<file path="src/rtl/regfile_pkg.sv">
`default_nettype none
// ============================================================================
// Module      : regfile_pkg
// Description : Shared defaults and the address range check for regfile_nrd_1wr.
// Revision    : 1.0 - initial release
// ============================================================================
package regfile_pkg;

    localparam int REGFILE_DATA_W = 8;
    localparam int REGFILE_DEPTH  = 4;
    localparam int REGFILE_NUM_RD = 2;

    // DEPTH need not be a power of two, so the top of the address space can be invalid
    function automatic logic addr_in_range(input logic [31:0] addr, input int unsigned depth);
        return (addr < depth);
    endfunction

endpackage
`default_nettype wire

</file>
<file path="src/rtl/regfile_rd_port.sv">
`default_nettype none
// ============================================================================
// Module      : regfile_rd_port
// Description : One registered read port: address mux, range check, optional
//               write-first bypass (REGFILE_BYPASS_EN) and valid strobe.
// Revision    : 1.0 - initial release
// ============================================================================
module regfile_rd_port
    import regfile_pkg::*;
#(
    parameter int                DATA_W  = REGFILE_DATA_W,
    parameter int                DEPTH   = REGFILE_DEPTH,
    parameter int                ADDR_W  = $clog2(REGFILE_DEPTH),
    parameter logic [DATA_W-1:0] RST_VAL = '0
) (
    input  logic                    clk,
    input  logic                    rst,
`ifdef REGFILE_BYPASS_EN
    input  logic                    i_wr_en,
    input  logic                    i_wr_ok,
    input  logic [ADDR_W-1:0]       i_wr_addr,
    input  logic [DATA_W-1:0]       i_wr_data,
`endif
    input  logic [DEPTH*DATA_W-1:0] i_mem,
    input  logic                    i_r_en,
    input  logic [ADDR_W-1:0]       i_r_addr,
    output logic [DATA_W-1:0]       o_r_data,
    output logic                    o_r_valid,
    output logic                    o_addr_err
);

    logic              w_in_range;
    logic [DATA_W-1:0] w_rd_word;
    logic [DATA_W-1:0] r_data;
    logic              r_valid;

    assign w_in_range = addr_in_range(32'(i_r_addr), DEPTH);

    // Addresses past DEPTH match no entry and fall through to RST_VAL
    always_comb begin
        w_rd_word = RST_VAL;
        for (int i = 0; i < DEPTH; i++) begin
            if (i_r_addr == ADDR_W'(i)) begin
                w_rd_word = i_mem[i*DATA_W +: DATA_W];
            end
        end
`ifdef REGFILE_BYPASS_EN
        if (i_wr_en && i_wr_ok && (i_wr_addr == i_r_addr)) begin
            w_rd_word = i_wr_data;
        end
`endif
    end

    always_ff @(posedge clk or negedge rst) begin
        if (!rst) begin
            r_data  <= RST_VAL;
            r_valid <= 1'b0;
        end else begin
            r_valid <= i_r_en;
            if (i_r_en) begin
                r_data <= w_rd_word;
            end
        end
    end

    assign o_r_data   = r_data;
    assign o_r_valid  = r_valid;
    assign o_addr_err = i_r_en & ~w_in_range;

endmodule
`default_nettype wire

</file>
<file path="src/rtl/regfile_nrd_1wr.sv">
`default_nettype none
// ============================================================================
// Module      : regfile_nrd_1wr
// Description : DEPTH x DATA_W register file, one write port, NUM_RD registered
//               read ports, sticky out-of-range flag. Macro: REGFILE_BYPASS_EN.
// Revision    : 1.0 - initial release
// ============================================================================
module regfile_nrd_1wr
    import regfile_pkg::*;
#(
    parameter  int                DATA_W  = REGFILE_DATA_W,
    parameter  int                DEPTH   = REGFILE_DEPTH,
    parameter  int                NUM_RD  = REGFILE_NUM_RD,
    parameter  logic [DATA_W-1:0] RST_VAL = '0,
    localparam int                ADDR_W  = $clog2(DEPTH)
) (
    input  logic                     clk,
    input  logic                     rst,
    input  logic                     w_en,
    input  logic [ADDR_W-1:0]        w_addr,
    input  logic [DATA_W-1:0]        w_data,
    input  logic [NUM_RD-1:0]        r_en,
    input  logic [NUM_RD*ADDR_W-1:0] r_addr,
    output logic [NUM_RD*DATA_W-1:0] r_data,
    output logic [NUM_RD-1:0]        r_valid,
    output logic                     addr_err
);

    logic [DEPTH*DATA_W-1:0] r_mem;
    logic                    r_addr_err;
    logic                    w_wr_ok;
    logic [NUM_RD-1:0]       w_rd_err;

    assign w_wr_ok = addr_in_range(32'(w_addr), DEPTH);

    // Out-of-range write addresses match no entry, so the write is dropped
    always_ff @(posedge clk or negedge rst) begin
        if (!rst) begin
            r_mem <= {DEPTH{RST_VAL}};
        end else begin
            for (int i = 0; i < DEPTH; i++) begin
                if (w_en && (w_addr == ADDR_W'(i))) begin
                    r_mem[i*DATA_W +: DATA_W] <= w_data;
                end
            end
        end
    end

    always_ff @(posedge clk or negedge rst) begin
        if (!rst) begin
            r_addr_err <= 1'b0;
        end else if ((w_en && !w_wr_ok) || (|w_rd_err)) begin
            r_addr_err <= 1'b1;
        end
    end

    assign addr_err = r_addr_err;

    generate
        for (genvar k = 0; k < NUM_RD; k++) begin : g_rd_port
            regfile_rd_port #(
                .DATA_W  (DATA_W),
                .DEPTH   (DEPTH),
                .ADDR_W  (ADDR_W),
                .RST_VAL (RST_VAL)
            ) u_rd_port (
                .clk        (clk),
                .rst        (rst),
`ifdef REGFILE_BYPASS_EN
                .i_wr_en    (w_en),
                .i_wr_ok    (w_wr_ok),
                .i_wr_addr  (w_addr),
                .i_wr_data  (w_data),
`endif
                .i_mem      (r_mem),
                .i_r_en     (r_en[k]),
                .i_r_addr   (r_addr[k*ADDR_W +: ADDR_W]),
                .o_r_data   (r_data[k*DATA_W +: DATA_W]),
                .o_r_valid  (r_valid[k]),
                .o_addr_err (w_rd_err[k])
            );
        end
    endgenerate

endmodule
`default_nettype wire

</file>
<file path="config.mk">
export PLATFORM = asap7
export DESIGN_NAME = regfile_nrd_1wr
export DESIGN_NICKNAME = d
export VERILOG_FILES = /design/src/rtl/regfile_pkg.sv /design/src/rtl/regfile_rd_port.sv /design/src/rtl/regfile_nrd_1wr.sv
export SDC_FILE = /design/constraint.sdc
export NUM_CORES = 1
export LEC_CHECK = 0
export BUFFER_PORTS_ARGS = -buffer_cell BUFx2_ASAP7_75t_R
export CORE_MARGIN = 1
export CORE_UTILIZATION = 45
export CORNER = TC
export CTS_BUF_LIST = BUFx2_ASAP7_75t_R BUFx4_ASAP7_75t_R BUFx8_ASAP7_75t_R
export DETAILED_ROUTE_END_ITERATION = 10
export PLACE_DENSITY = 0.73
export SLEW_MARGIN = 20
export SYNTH_ARGS = -nofsm -noshare
export SYNTH_HDL_FRONTEND = slang
export SYNTH_SLANG_ARGS = --single-unit
export TNS_END_PERCENT = 1
</file>
<file path="constraint.sdc">
# times in ps, capacitances in fF
create_clock -name clk -period 240 [get_ports clk]
set_clock_uncertainty 15 [all_clocks]
set_input_delay 0 -clock clk [delete_from_list [all_inputs] [get_ports clk]]
set_output_delay 0 -clock clk [all_outputs]
set_load 2 [all_outputs]
</file>
==> results.md, run 1 <==
* Status: finished, final reports clean
* Fin nets at 452
* DRT M2 WL at 318 um
* GR Util M4 at 2.08%
* Die Y at 11.6 um
* Antenna diodes at 0
* Design area at 52.2 um2
* Rel. slew slack at 56.5%
* CTS Buffer Depth at 2
* Final ANT Viol Nets at 0
* Most frequent cells in the layout: 110 x BUFx2, 50 x DFFASRHQNx1, 50 x TIEHIx1, 49 x INVx1, 48 x NAND2x1
* Yosys warning count at 1
* Area after DPL at 46.7 um2
* GR Overflow Total at 0
* Worst hold margin at 2.00 ps
* CP delay by family, top: flip-flops
* Post-Syn Instances at 286
* Worst-path cell chain: NAND2x1, OA211x2, OA31x2
* Share of post-route cells with drive strength above 1 at 43.1%
* Post-CTS Setup Bufs at 0
* Slowest cell delay on critical path at 84 ps
* Root Buffer: BUFx2
* Cts hold-fix bufs at 67
* Slew @ Worst Pin at 139 ps
* Syn Area/Cell at 0.144 um2
* Synthesized cell area at 41.1 um2
* Most Crowded Layer GR: M2
* M2 usage at 17.6%
* Yosys cell types at 22
* Area grow syn2layout at 27.2%
* Most common cell after layout, fill and taps aside: BUFx2
* WL final at 797 um
* CP Buf/Inv Count at 0
* I/O Pins at 38
* Initial Utilization at 45.7%
* Setup Crit Path Kind: flip-flop to flip-flop
* M3 wire len at 384 um
* Fin util at 58.1%
* M3 Use GR at 15.3%
* Vias in the first global route at 2805
* CP Max Fanout at 3
* Final cell count without fillers at 504
* Die Span X at 11.6 um
* Seq/Total Area, Yosys at 46.1%
* Critical path capture point type: flip-flop
* Cell row count at 35
* IO buf count at 36
* Fmax at 5120 MHz
* DP Worst Slack at 45.3 ps
* Design Power at 0.598 mW
* CTS tree: built
* DR vias at 3032
* Vias per cell at 6.02
* Arr. time, crit path at 221 ps
* Area of the core at 89.8 um2
* Fin crit share at 81.4%
* Hold Vio Cnt, Final at 0
* RSZ-0062 raised after global routing: no
* Pwr Density at 11500 mW/mm2
* Routed len/inst at 1.58 um
* Critical Path RT at 266 ps
* Final setup vio count at 0
* Pre-antenna DRT Iters at 3
* Clock transition at path regs at 47 ps
* Clock latency on the worst-skew pair at 59 ps
* Hpwl dp at 560 um
* Num Clock Sinks at 50
* First-pass GRT wire length at 1330 um
* Final min period at 195 ps
* Pleak at 32.5 nW
* DIE AREA at 133 um2
* Gr usage total at 7.50%
* H-Tree Depth at 2
* Max Cap Viol at 0
* PnR worst setup slack at 44.7 ps
* Final Max Slew Viols at 0
* Drt first-iter violations at 104
* Fill cells at 494
* CP Launch Type: flip-flop
* M4 wire length at 78 um
* Post-synthesis register bit count at 50
* CTS buffer count at 5
* TNS Setup at 0 ps
* Residual DRC at 0
* Slowest cell on the critical path: DFFASRHQNx1
* Pin count of the biggest net entering global routing at 33
* Peak supply drop at 3180 uV
* HP Class: input port to asynchronous set/reset pin
* Routability congestion estimate at 0.559
* Cell count after placement at 428
* CTS resizes at 0
[worst paths after layout]
check,slack [ps],from,to,depth (start not counted)
setup / recovery,45,r_mem[28],g_rd_port[1].u_rd_port.o_r_data[4],3
setup reg to reg,45,r_mem[28],g_rd_port[1].u_rd_port.o_r_data[4],3
hold / removal,2,rst,g_rd_port[1].u_rd_port.o_r_data[5],6
hold reg to reg,50,r_mem[10],r_mem[10],1
max in group asynchronous,136,rst,g_rd_port[1].u_rd_port.o_r_data[3],7
min in group clk,5,w_addr[0],r_mem[23],5
[cells in the mapped netlist (all sizes together)]
cell       number  area [um2]
AND3            2       0.175
OA21           17        1.74
BUF            18        1.71
AOI21           1       0.117
INV            51        2.26
TIELO           1      0.0437
NAND2          49        4.34
AND4            8       0.816
OA211          32        3.73
AO21           14        1.25
NOR2            8       0.700
OR3            10       0.875
OA31           16        3.50
OR4             8       0.816
TIEHI           1      0.0437
DFFASRHQN      50        19.0
[where the power goes]
part	internal (mW)	switching (mW)	total (mW)	leakage [nW]
combinational	0.105	0.0956	0.201	22.8
sequential	0.259	0.0294	0.289	9.10
clock	0.0293	0.0794	0.109	0.588
[kinds of logic after synthesis]
kind of cell           count (synthesis)  synth area share (%)
AND/OR/NAND/NOR                       85                  18.8
AO/OA/AOI/OAI                         80                  25.2
buffers and inverters                 69                  9.66
flip-flops                            50                  46.1
other                                  2                 0.213
[registers in the layout, summed over array words and instances, names as in the netlist]
| name | flops |
|---|---|
| g_rd_port.u_rd_port.o_r_data | 16 |
| g_rd_port.u_rd_port.o_r_valid | 2 |
| r_mem | 32 |
[area by class of cell]
cell class	count	area (um2)	area share, %
Clock buffer	6	0.437	0.838
Clock inverter	2	0.160	0.307
Inverter	51	2.26	4.33
Multi-Input combinational cell	165	18.1	34.6
Sequential cell	50	19.0	36.3
Tap cell	70	2.04	3.91
Tie cell	51	2.23	4.27
Timing Repair Buffer	109	8.08	15.5
[metal layers]
metal | up-vias | part of all wire (%)
M6 | 0 | 0
M2 | 1642 | 40
M1 | 1201 | -
M7 | - | 0
M4 | 19 | 9.8
M5 | 0 | 2.0
M3 | 170 | 48
[worst min-delay path: cells and delay by family]
| family | cells | cell delay (ps) |
|---|---|---|
| buffers and inverters | 6 | 109 |
Note: power is estimated with default switching activity, not from simulation.
==> run 2, diff against run 1 <==
clock period = 200 ps   (was 240 ps; I/O delays follow)
==> run 2 against run 1 <==
Compared with the run above:
- the run now ends with negative hold slack unresolved
- sequential share of layout area fell by 0.24 points
- non-clock buffer count increased by 1
- combinational power is 20% higher
- clock-buffer cell count unchanged
- largest cell class unchanged
- critical endpoint is now g_rd_port[0].u_rd_port.o_r_data[7]
- register-to-register slack worse by 35 ps
- flip-flop and latch count did not move
==> results.md, run 2 (synthesized netlist as in run 1, its figures left out) <==
* Status: complete, but fails checks
* Violated checks: negative hold slack
* Design Power at 0.729 mW (+22%)
* CTS buffer count at 5 (unchanged)
* TNS Setup at 0 ps (unchanged)
* Critical path capture point type: flip-flop
* DRT M2 WL at 307 um (-3.5%)
* I/O Pins at 38 (unchanged)
* DR vias at 3039 (+0.23%)
* CP Launch Type: flip-flop
* H-Tree Depth at 2 (unchanged)
* First-pass GRT wire length at 1320 um (-0.30%)
* Cell row count at 35 (unchanged)
* Max Cap Viol at 0 (unchanged)
* DP Worst Slack at 18.7 ps (-26.6 ps)
* CP Max Fanout at 3 (unchanged)
* Drt first-iter violations at 53 (-49%)
* WL final at 788 um (-1.1%)
* Hpwl dp at 572 um (+2.2%)
* Arr. time, crit path at 217 ps (-4 ps)
* Fin nets at 453 (+0.22%)
* GR Overflow Total at 0 (unchanged)
* HP Class: input port to flip-flop
* Die Span X at 11.6 um (unchanged)
* Worst hold margin at -0.162 ps (-2.17 ps)
* Fin crit share at 95.2% (+14 points)
* Critical Path RT at 227 ps (-39 ps)
* Hold Vio Cnt, Final at 1 (+1)
* M4 wire length at 77 um (-1.3%)
* M3 wire len at 383 um (-0.26%)
* Antenna diodes at 0 (unchanged)
* Most Crowded Layer GR: M2
* Rel. slew slack at 73.1% (+17 points)
* Share of post-route cells with drive strength above 1 at 43.2% (+0.13 points)
* Root Buffer: BUFx2
* Initial Utilization at 45.7% (unchanged)
* Fmax at 5250 MHz (+2.6%)
* Clock latency on the worst-skew pair at 58 ps (about the same)
* PnR worst setup slack at 9.68 ps (-35.0 ps)
* Largest Register: r_mem
* Routability congestion estimate at 0.535 (-4.2%)
* Final ANT Viol Nets at 0 (unchanged)
* Pleak at 32.9 nW (+1.2%)
* Routed len/inst at 1.56 um (-1.3%)
* Gr usage total at 7.45% (-0.047 points)
* Area grow syn2layout at 28.0%
* Fin util at 58.5% (+0.39 points)
* Final setup vio count at 0 (unchanged)
* Vias in the first global route at 2837 (+1.1%)
* Most frequent cells in the layout: 105 x BUFx2, 50 x DFFASRHQNx1, 50 x TIEHIx1, 49 x INVx1, 48 x NAND2x1
* CTS Buffer Depth at 2 (unchanged)
* M2 usage at 17.8% (+0.18 points)
* IO buf count at 36 (unchanged)
* Setup Crit Path Kind: flip-flop to flip-flop
* Pre-antenna DRT Iters at 4 (+1)
* Die Y at 11.6 um (unchanged)
* CTS tree: built
* Peak supply drop at 4340 uV (+36%)
* Clock transition at path regs at 46 ps (about the same)
* Num Clock Sinks at 50 (unchanged)
* Final Max Slew Viols at 0 (unchanged)
* Pin count of the biggest net entering global routing at 33 (unchanged)
* RSZ-0062 raised after global routing: no
* Area of the core at 89.8 um2 (unchanged)
* Max FFs per register at 32 (unchanged)
* Final min period at 190 ps (-5.03 ps)
* DIE AREA at 133 um2 (unchanged)
* Slew @ Worst Pin at 86.1 ps (-53.0 ps)
* M3 Use GR at 15.0% (-0.25 points)
* Vias per cell at 6.02 (about the same)
* Residual DRC at 0 (unchanged)
* GR Util M4 at 1.84% (-0.24 points)
* Pwr Density at 13900 mW/mm2 (+21%)
* Most common cell after layout, fill and taps aside: BUFx2
[run 2: repair_timing]
action	in CTS	in global routing
hold endpoints to repair	100	0
setup buffers	0	0
hold buffers	64	0
resized for setup	0	0
[run 2: per-stage QoR]
step	instances	hold slack [ps]	cell area [um2]
finish	505	-0.162	52.6
global route	505	0.233	52.6
CTS	505	0.529	52.6
detailed placement	433	-6.73	47.2
global placement	433	-7.10	47.2
floorplan	335	-36.2	43.2
[run 2: critical path, cell delays in order, from the launching register on]
cell and delay [ps]:
DFFASRHQNx1 82, NAND2x1 21, OA211x2 30, OA31x2 25
[run 2: where the power goes]
| group | internal, mW | switching [mW] | total (mW) | leakage, nW |
|---|---|---|---|---|
| Sequential | 0.311 | 0.0353 | 0.347 | 9.10 |
| Clock | 0.0467 | 0.0938 | 0.140 | 0.733 |
| Combinational | 0.128 | 0.114 | 0.242 | 23.0 |
[run 2: final cells by class]
class	count	area, um2
Tie cell	51	2.23
Inverter	51	2.26
Tap cell	70	2.04
Timing Repair Buffer	110	8.34
Clock inverter	2	0.146
Fill cell	505	37.2
Multi-Input combinational cell	165	18.1
Sequential cell	50	19.0
Clock buffer	6	0.539
[run 2: routing by layer]
metal  share of wire, %  vias to the layer above
M1                    -                     1203
M2                   39                     1641
M3                   49                      178
M4                  9.8                       17
M5                  2.4                        0
M6                    0                        0
M7                    0                        -
[run 2: final timing paths]
kind,start,endpoint,slack (ps),cells past startpoint
min in group asynchronous,rst,r_mem[2],4,6
max in group asynchronous,rst,g_rd_port[1].u_rd_port.o_r_data[7],89,7
min,w_en,r_mem[4],-0.2,4
max,r_mem[31],g_rd_port[0].u_rd_port.o_r_data[7],10,3
max reg2reg,r_mem[31],g_rd_port[0].u_rd_port.o_r_data[7],10,3
min reg2reg,r_mem[10],r_mem[10],48,1
==> run 3, diff against run 2 <==
CAP_MARGIN = 10   (was not set)
PLACE_DENSITY = not set   (was 0.73)
PLACE_DENSITY_LB_ADDON = 0.15   (was not set)
clock period = 190 ps   (was 200 ps; I/O delays follow)
==> run 3 against run 2 <==
Compared with the run above:
- the run now ends clean
- via count up 1.3%
- clock power up 7%
- critical path depth unchanged
- first-iteration DRC count up 36%
- sequential power up 5%
- utilization up 0.83 points
- combinational power up 8%
- routed wire length up 3.6%
- worst hold slack better by 0.66 ps
- non-clock buffer count up 8
- sequential share of layout area down 0.50 points
==> results.md, run 3 (synthesized netlist as in run 1, its figures left out) <==
* Status: finished, final reports clean
* Die Y at 11.6 um (unchanged)
* M4 wire length at 67 um (-13%)
* Antenna diodes at 0 (unchanged)
* Routed len/inst at 1.59 um (+1.9%)
* Worst r2r src: r_mem[31]
* Max Cap Viol at 0 (unchanged)
* Vias per cell at 6.00 (-0.26%)
* Fin crit share at 99.5% (+4.3 points)
* Fmax at 5290 MHz (+0.68%)
* I/O Pins at 38 (unchanged)
* Hold Vio Cnt, Final at 0 (-1)
* Peak supply drop at 3630 uV (-16%)
* Largest Register: r_mem
* HP Start: w_en
* Final cell count without fillers at 513 (+1.6%)
* Slowest cell delay on critical path at 82 ps (about the same)
* Final Max Slew Viols at 0 (unchanged)
* Arr. time, crit path at 216 ps (-2 ps)
* Rel. slew slack at 73.1% (about the same)
* CTS buffer count at 5 (unchanged)
* Die Span X at 11.6 um (unchanged)
* Clock latency on the worst-skew pair at 59 ps (about the same)
* Most frequent cells in the layout: 106 x BUFx2, 50 x DFFASRHQNx1, 50 x TIEHIx1, 49 x INVx1, 48 x NAND2x1
* Clock transition at path regs at 47 ps (about the same)
* Pin count of the biggest net entering global routing at 33 (unchanged)
* Crit path from: r_mem[31]
* Gr usage total at 7.68% (+0.23 points)
* Routability congestion estimate at 0.526 (-1.7%)
* Fin nets at 461 (+1.8%)
* Hpwl dp at 581 um (+1.6%)
* GR Overflow Total at 0 (unchanged)
* Final ANT Viol Nets at 0 (unchanged)
* Initial Utilization at 45.7% (unchanged)
* Root Buffer: BUFx2
* Slew @ Worst Pin at 86.1 ps (-0.00346 ps)
* Critical path capture point type: flip-flop
* Final min period at 189 ps (-1.28 ps)
* Pleak at 34.0 nW (+3.4%)
* DIE AREA at 133 um2 (unchanged)
* DRT M2 WL at 345 um (+12%)
* First-pass GRT wire length at 1340 um (+1.7%)
* Pre-antenna DRT Iters at 4 (unchanged)
* Vias in the first global route at 2783 (-1.9%)
* Drt first-iter violations at 72 (+36%)
* RSZ-0062 raised after global routing: yes
* CTS Buffer Depth at 2 (unchanged)
* WL final at 816 um (+3.6%)
* Slowest cell on the critical path: DFFASRHQNx1
* M3 wire len at 383 um (unchanged)
* CP Max Fanout at 3 (unchanged)
* Cell row count at 35 (unchanged)
* CP delay by family, top: flip-flops
* Fill cells at 533 (+5.5%)
* H-Tree Depth at 2 (unchanged)
* HP Class: input port to flip-flop
* Pwr Density at 14500 mW/mm2 (+4.9%)
* CTS tree: built
* CP Buf/Inv Count at 0 (unchanged)
* Most common cell after layout, fill and taps aside: BUFx2
* DP Worst Slack at 8.44 ps (-10.3 ps)
* Critical Path RT at 217 ps (-10 ps)
* Cell count after placement at 436 (+0.69%)
* Setup Crit Path Kind: flip-flop to flip-flop
* Area of the core at 89.8 um2 (unchanged)
* DR vias at 3079 (+1.3%)
* PnR worst setup slack at 0.960 ps (-8.72 ps)
* Final setup vio count at 0 (unchanged)
* Max FFs per register at 32 (unchanged)
* Num Clock Sinks at 50 (unchanged)
* Worst-path cell chain: NAND2x1, OA211x2, OA31x2
* IO buf count at 36 (unchanged)
* Residual DRC at 0 (unchanged)
* CP Launch Type: flip-flop
* Share of post-route cells with drive strength above 1 at 44.2% (+1.0 points)
* Area grow syn2layout at 29.8%
* Fin util at 59.4% (+0.83 points)
==> run 3: area by class of cell <==
type | instances | area (um2) | share of cell area [%]
Timing Repair Buffer | 118 | 9.08 | 17.0
Clock buffer | 6 | 0.539 | 1.01
Tie cell | 51 | 2.23 | 4.18
Inverter | 51 | 2.26 | 4.24
Multi-Input combinational cell | 165 | 18.1 | 33.9
Clock inverter | 2 | 0.146 | 0.273
Tap cell | 70 | 2.04 | 3.83
Sequential cell | 50 | 19.0 | 35.5
==> run 3: worst min-delay path: stages <==
cell and delay, ps:
BUFx2 15, BUFx2 24, AND3x1 30, OA21x2 29
==> run 3: timing repair <==
action / CTS / global route
hold endpoints to repair: 100 / 2
setup endpoints to repair: 2 / 8
resized for setup: 0 / 1
hold buffers: 65 / 1
setup buffers: 1 / 2
pin swaps: 0 / 4
==> run 3: stage by stage <==
| stage | total power [mW] | hold slack [ps] | TNS, ps | cell area, um2 |
|---|---|---|---|---|
| 2_1_floorplan | 0.548 | -36.2 | 0 | 43.2 |
| 5_1_grt | 0.804 | 0.766 | -4.57 | 53.3 |
| 3_5_place_dp | 0.603 | -7.14 | 0 | 47.5 |
| 3_3_place_gp | 0.601 | -7.24 | 0 | 47.5 |
| 4_1_cts | 0.774 | 0.452 | -0.0632 | 53.1 |
| 6_report | 0.775 | 0.498 | 0 | 53.3 |
==> run 3: report_power, final <==
part | internal (mW) | switching, mW | total [mW]
clock | 0.0491 | 0.101 | 0.150
sequential | 0.328 | 0.0367 | 0.364
combinational | 0.139 | 0.122 | 0.261
==> run 3: worst paths after layout <==
path                                                 endpoint  slack, ps  cells after the start
setup / recovery           g_rd_port[0].u_rd_port.o_r_data[7]          1                      3
hold / removal                                       r_mem[6]        0.5                      4
setup reg to reg           g_rd_port[0].u_rd_port.o_r_data[7]          1                      3
hold reg to reg                                     r_mem[10]         51                      1
max in group asynchronous                           r_mem[26]         72                      7
min in group asynchronous                           r_mem[17]          2                      6
==> run 3: layer usage <==
layer / track usage (%) / share of wire, % / vias up
M1: - / - / 1219
M2: 18.9 / 42 / 1689
M3: 15.1 / 47 / 153
M4: 1.78 / 8.2 / 18
M5: 1.82 / 2.5 / 0
M6: 0 / 0 / 0
M7: 0 / 0 / -
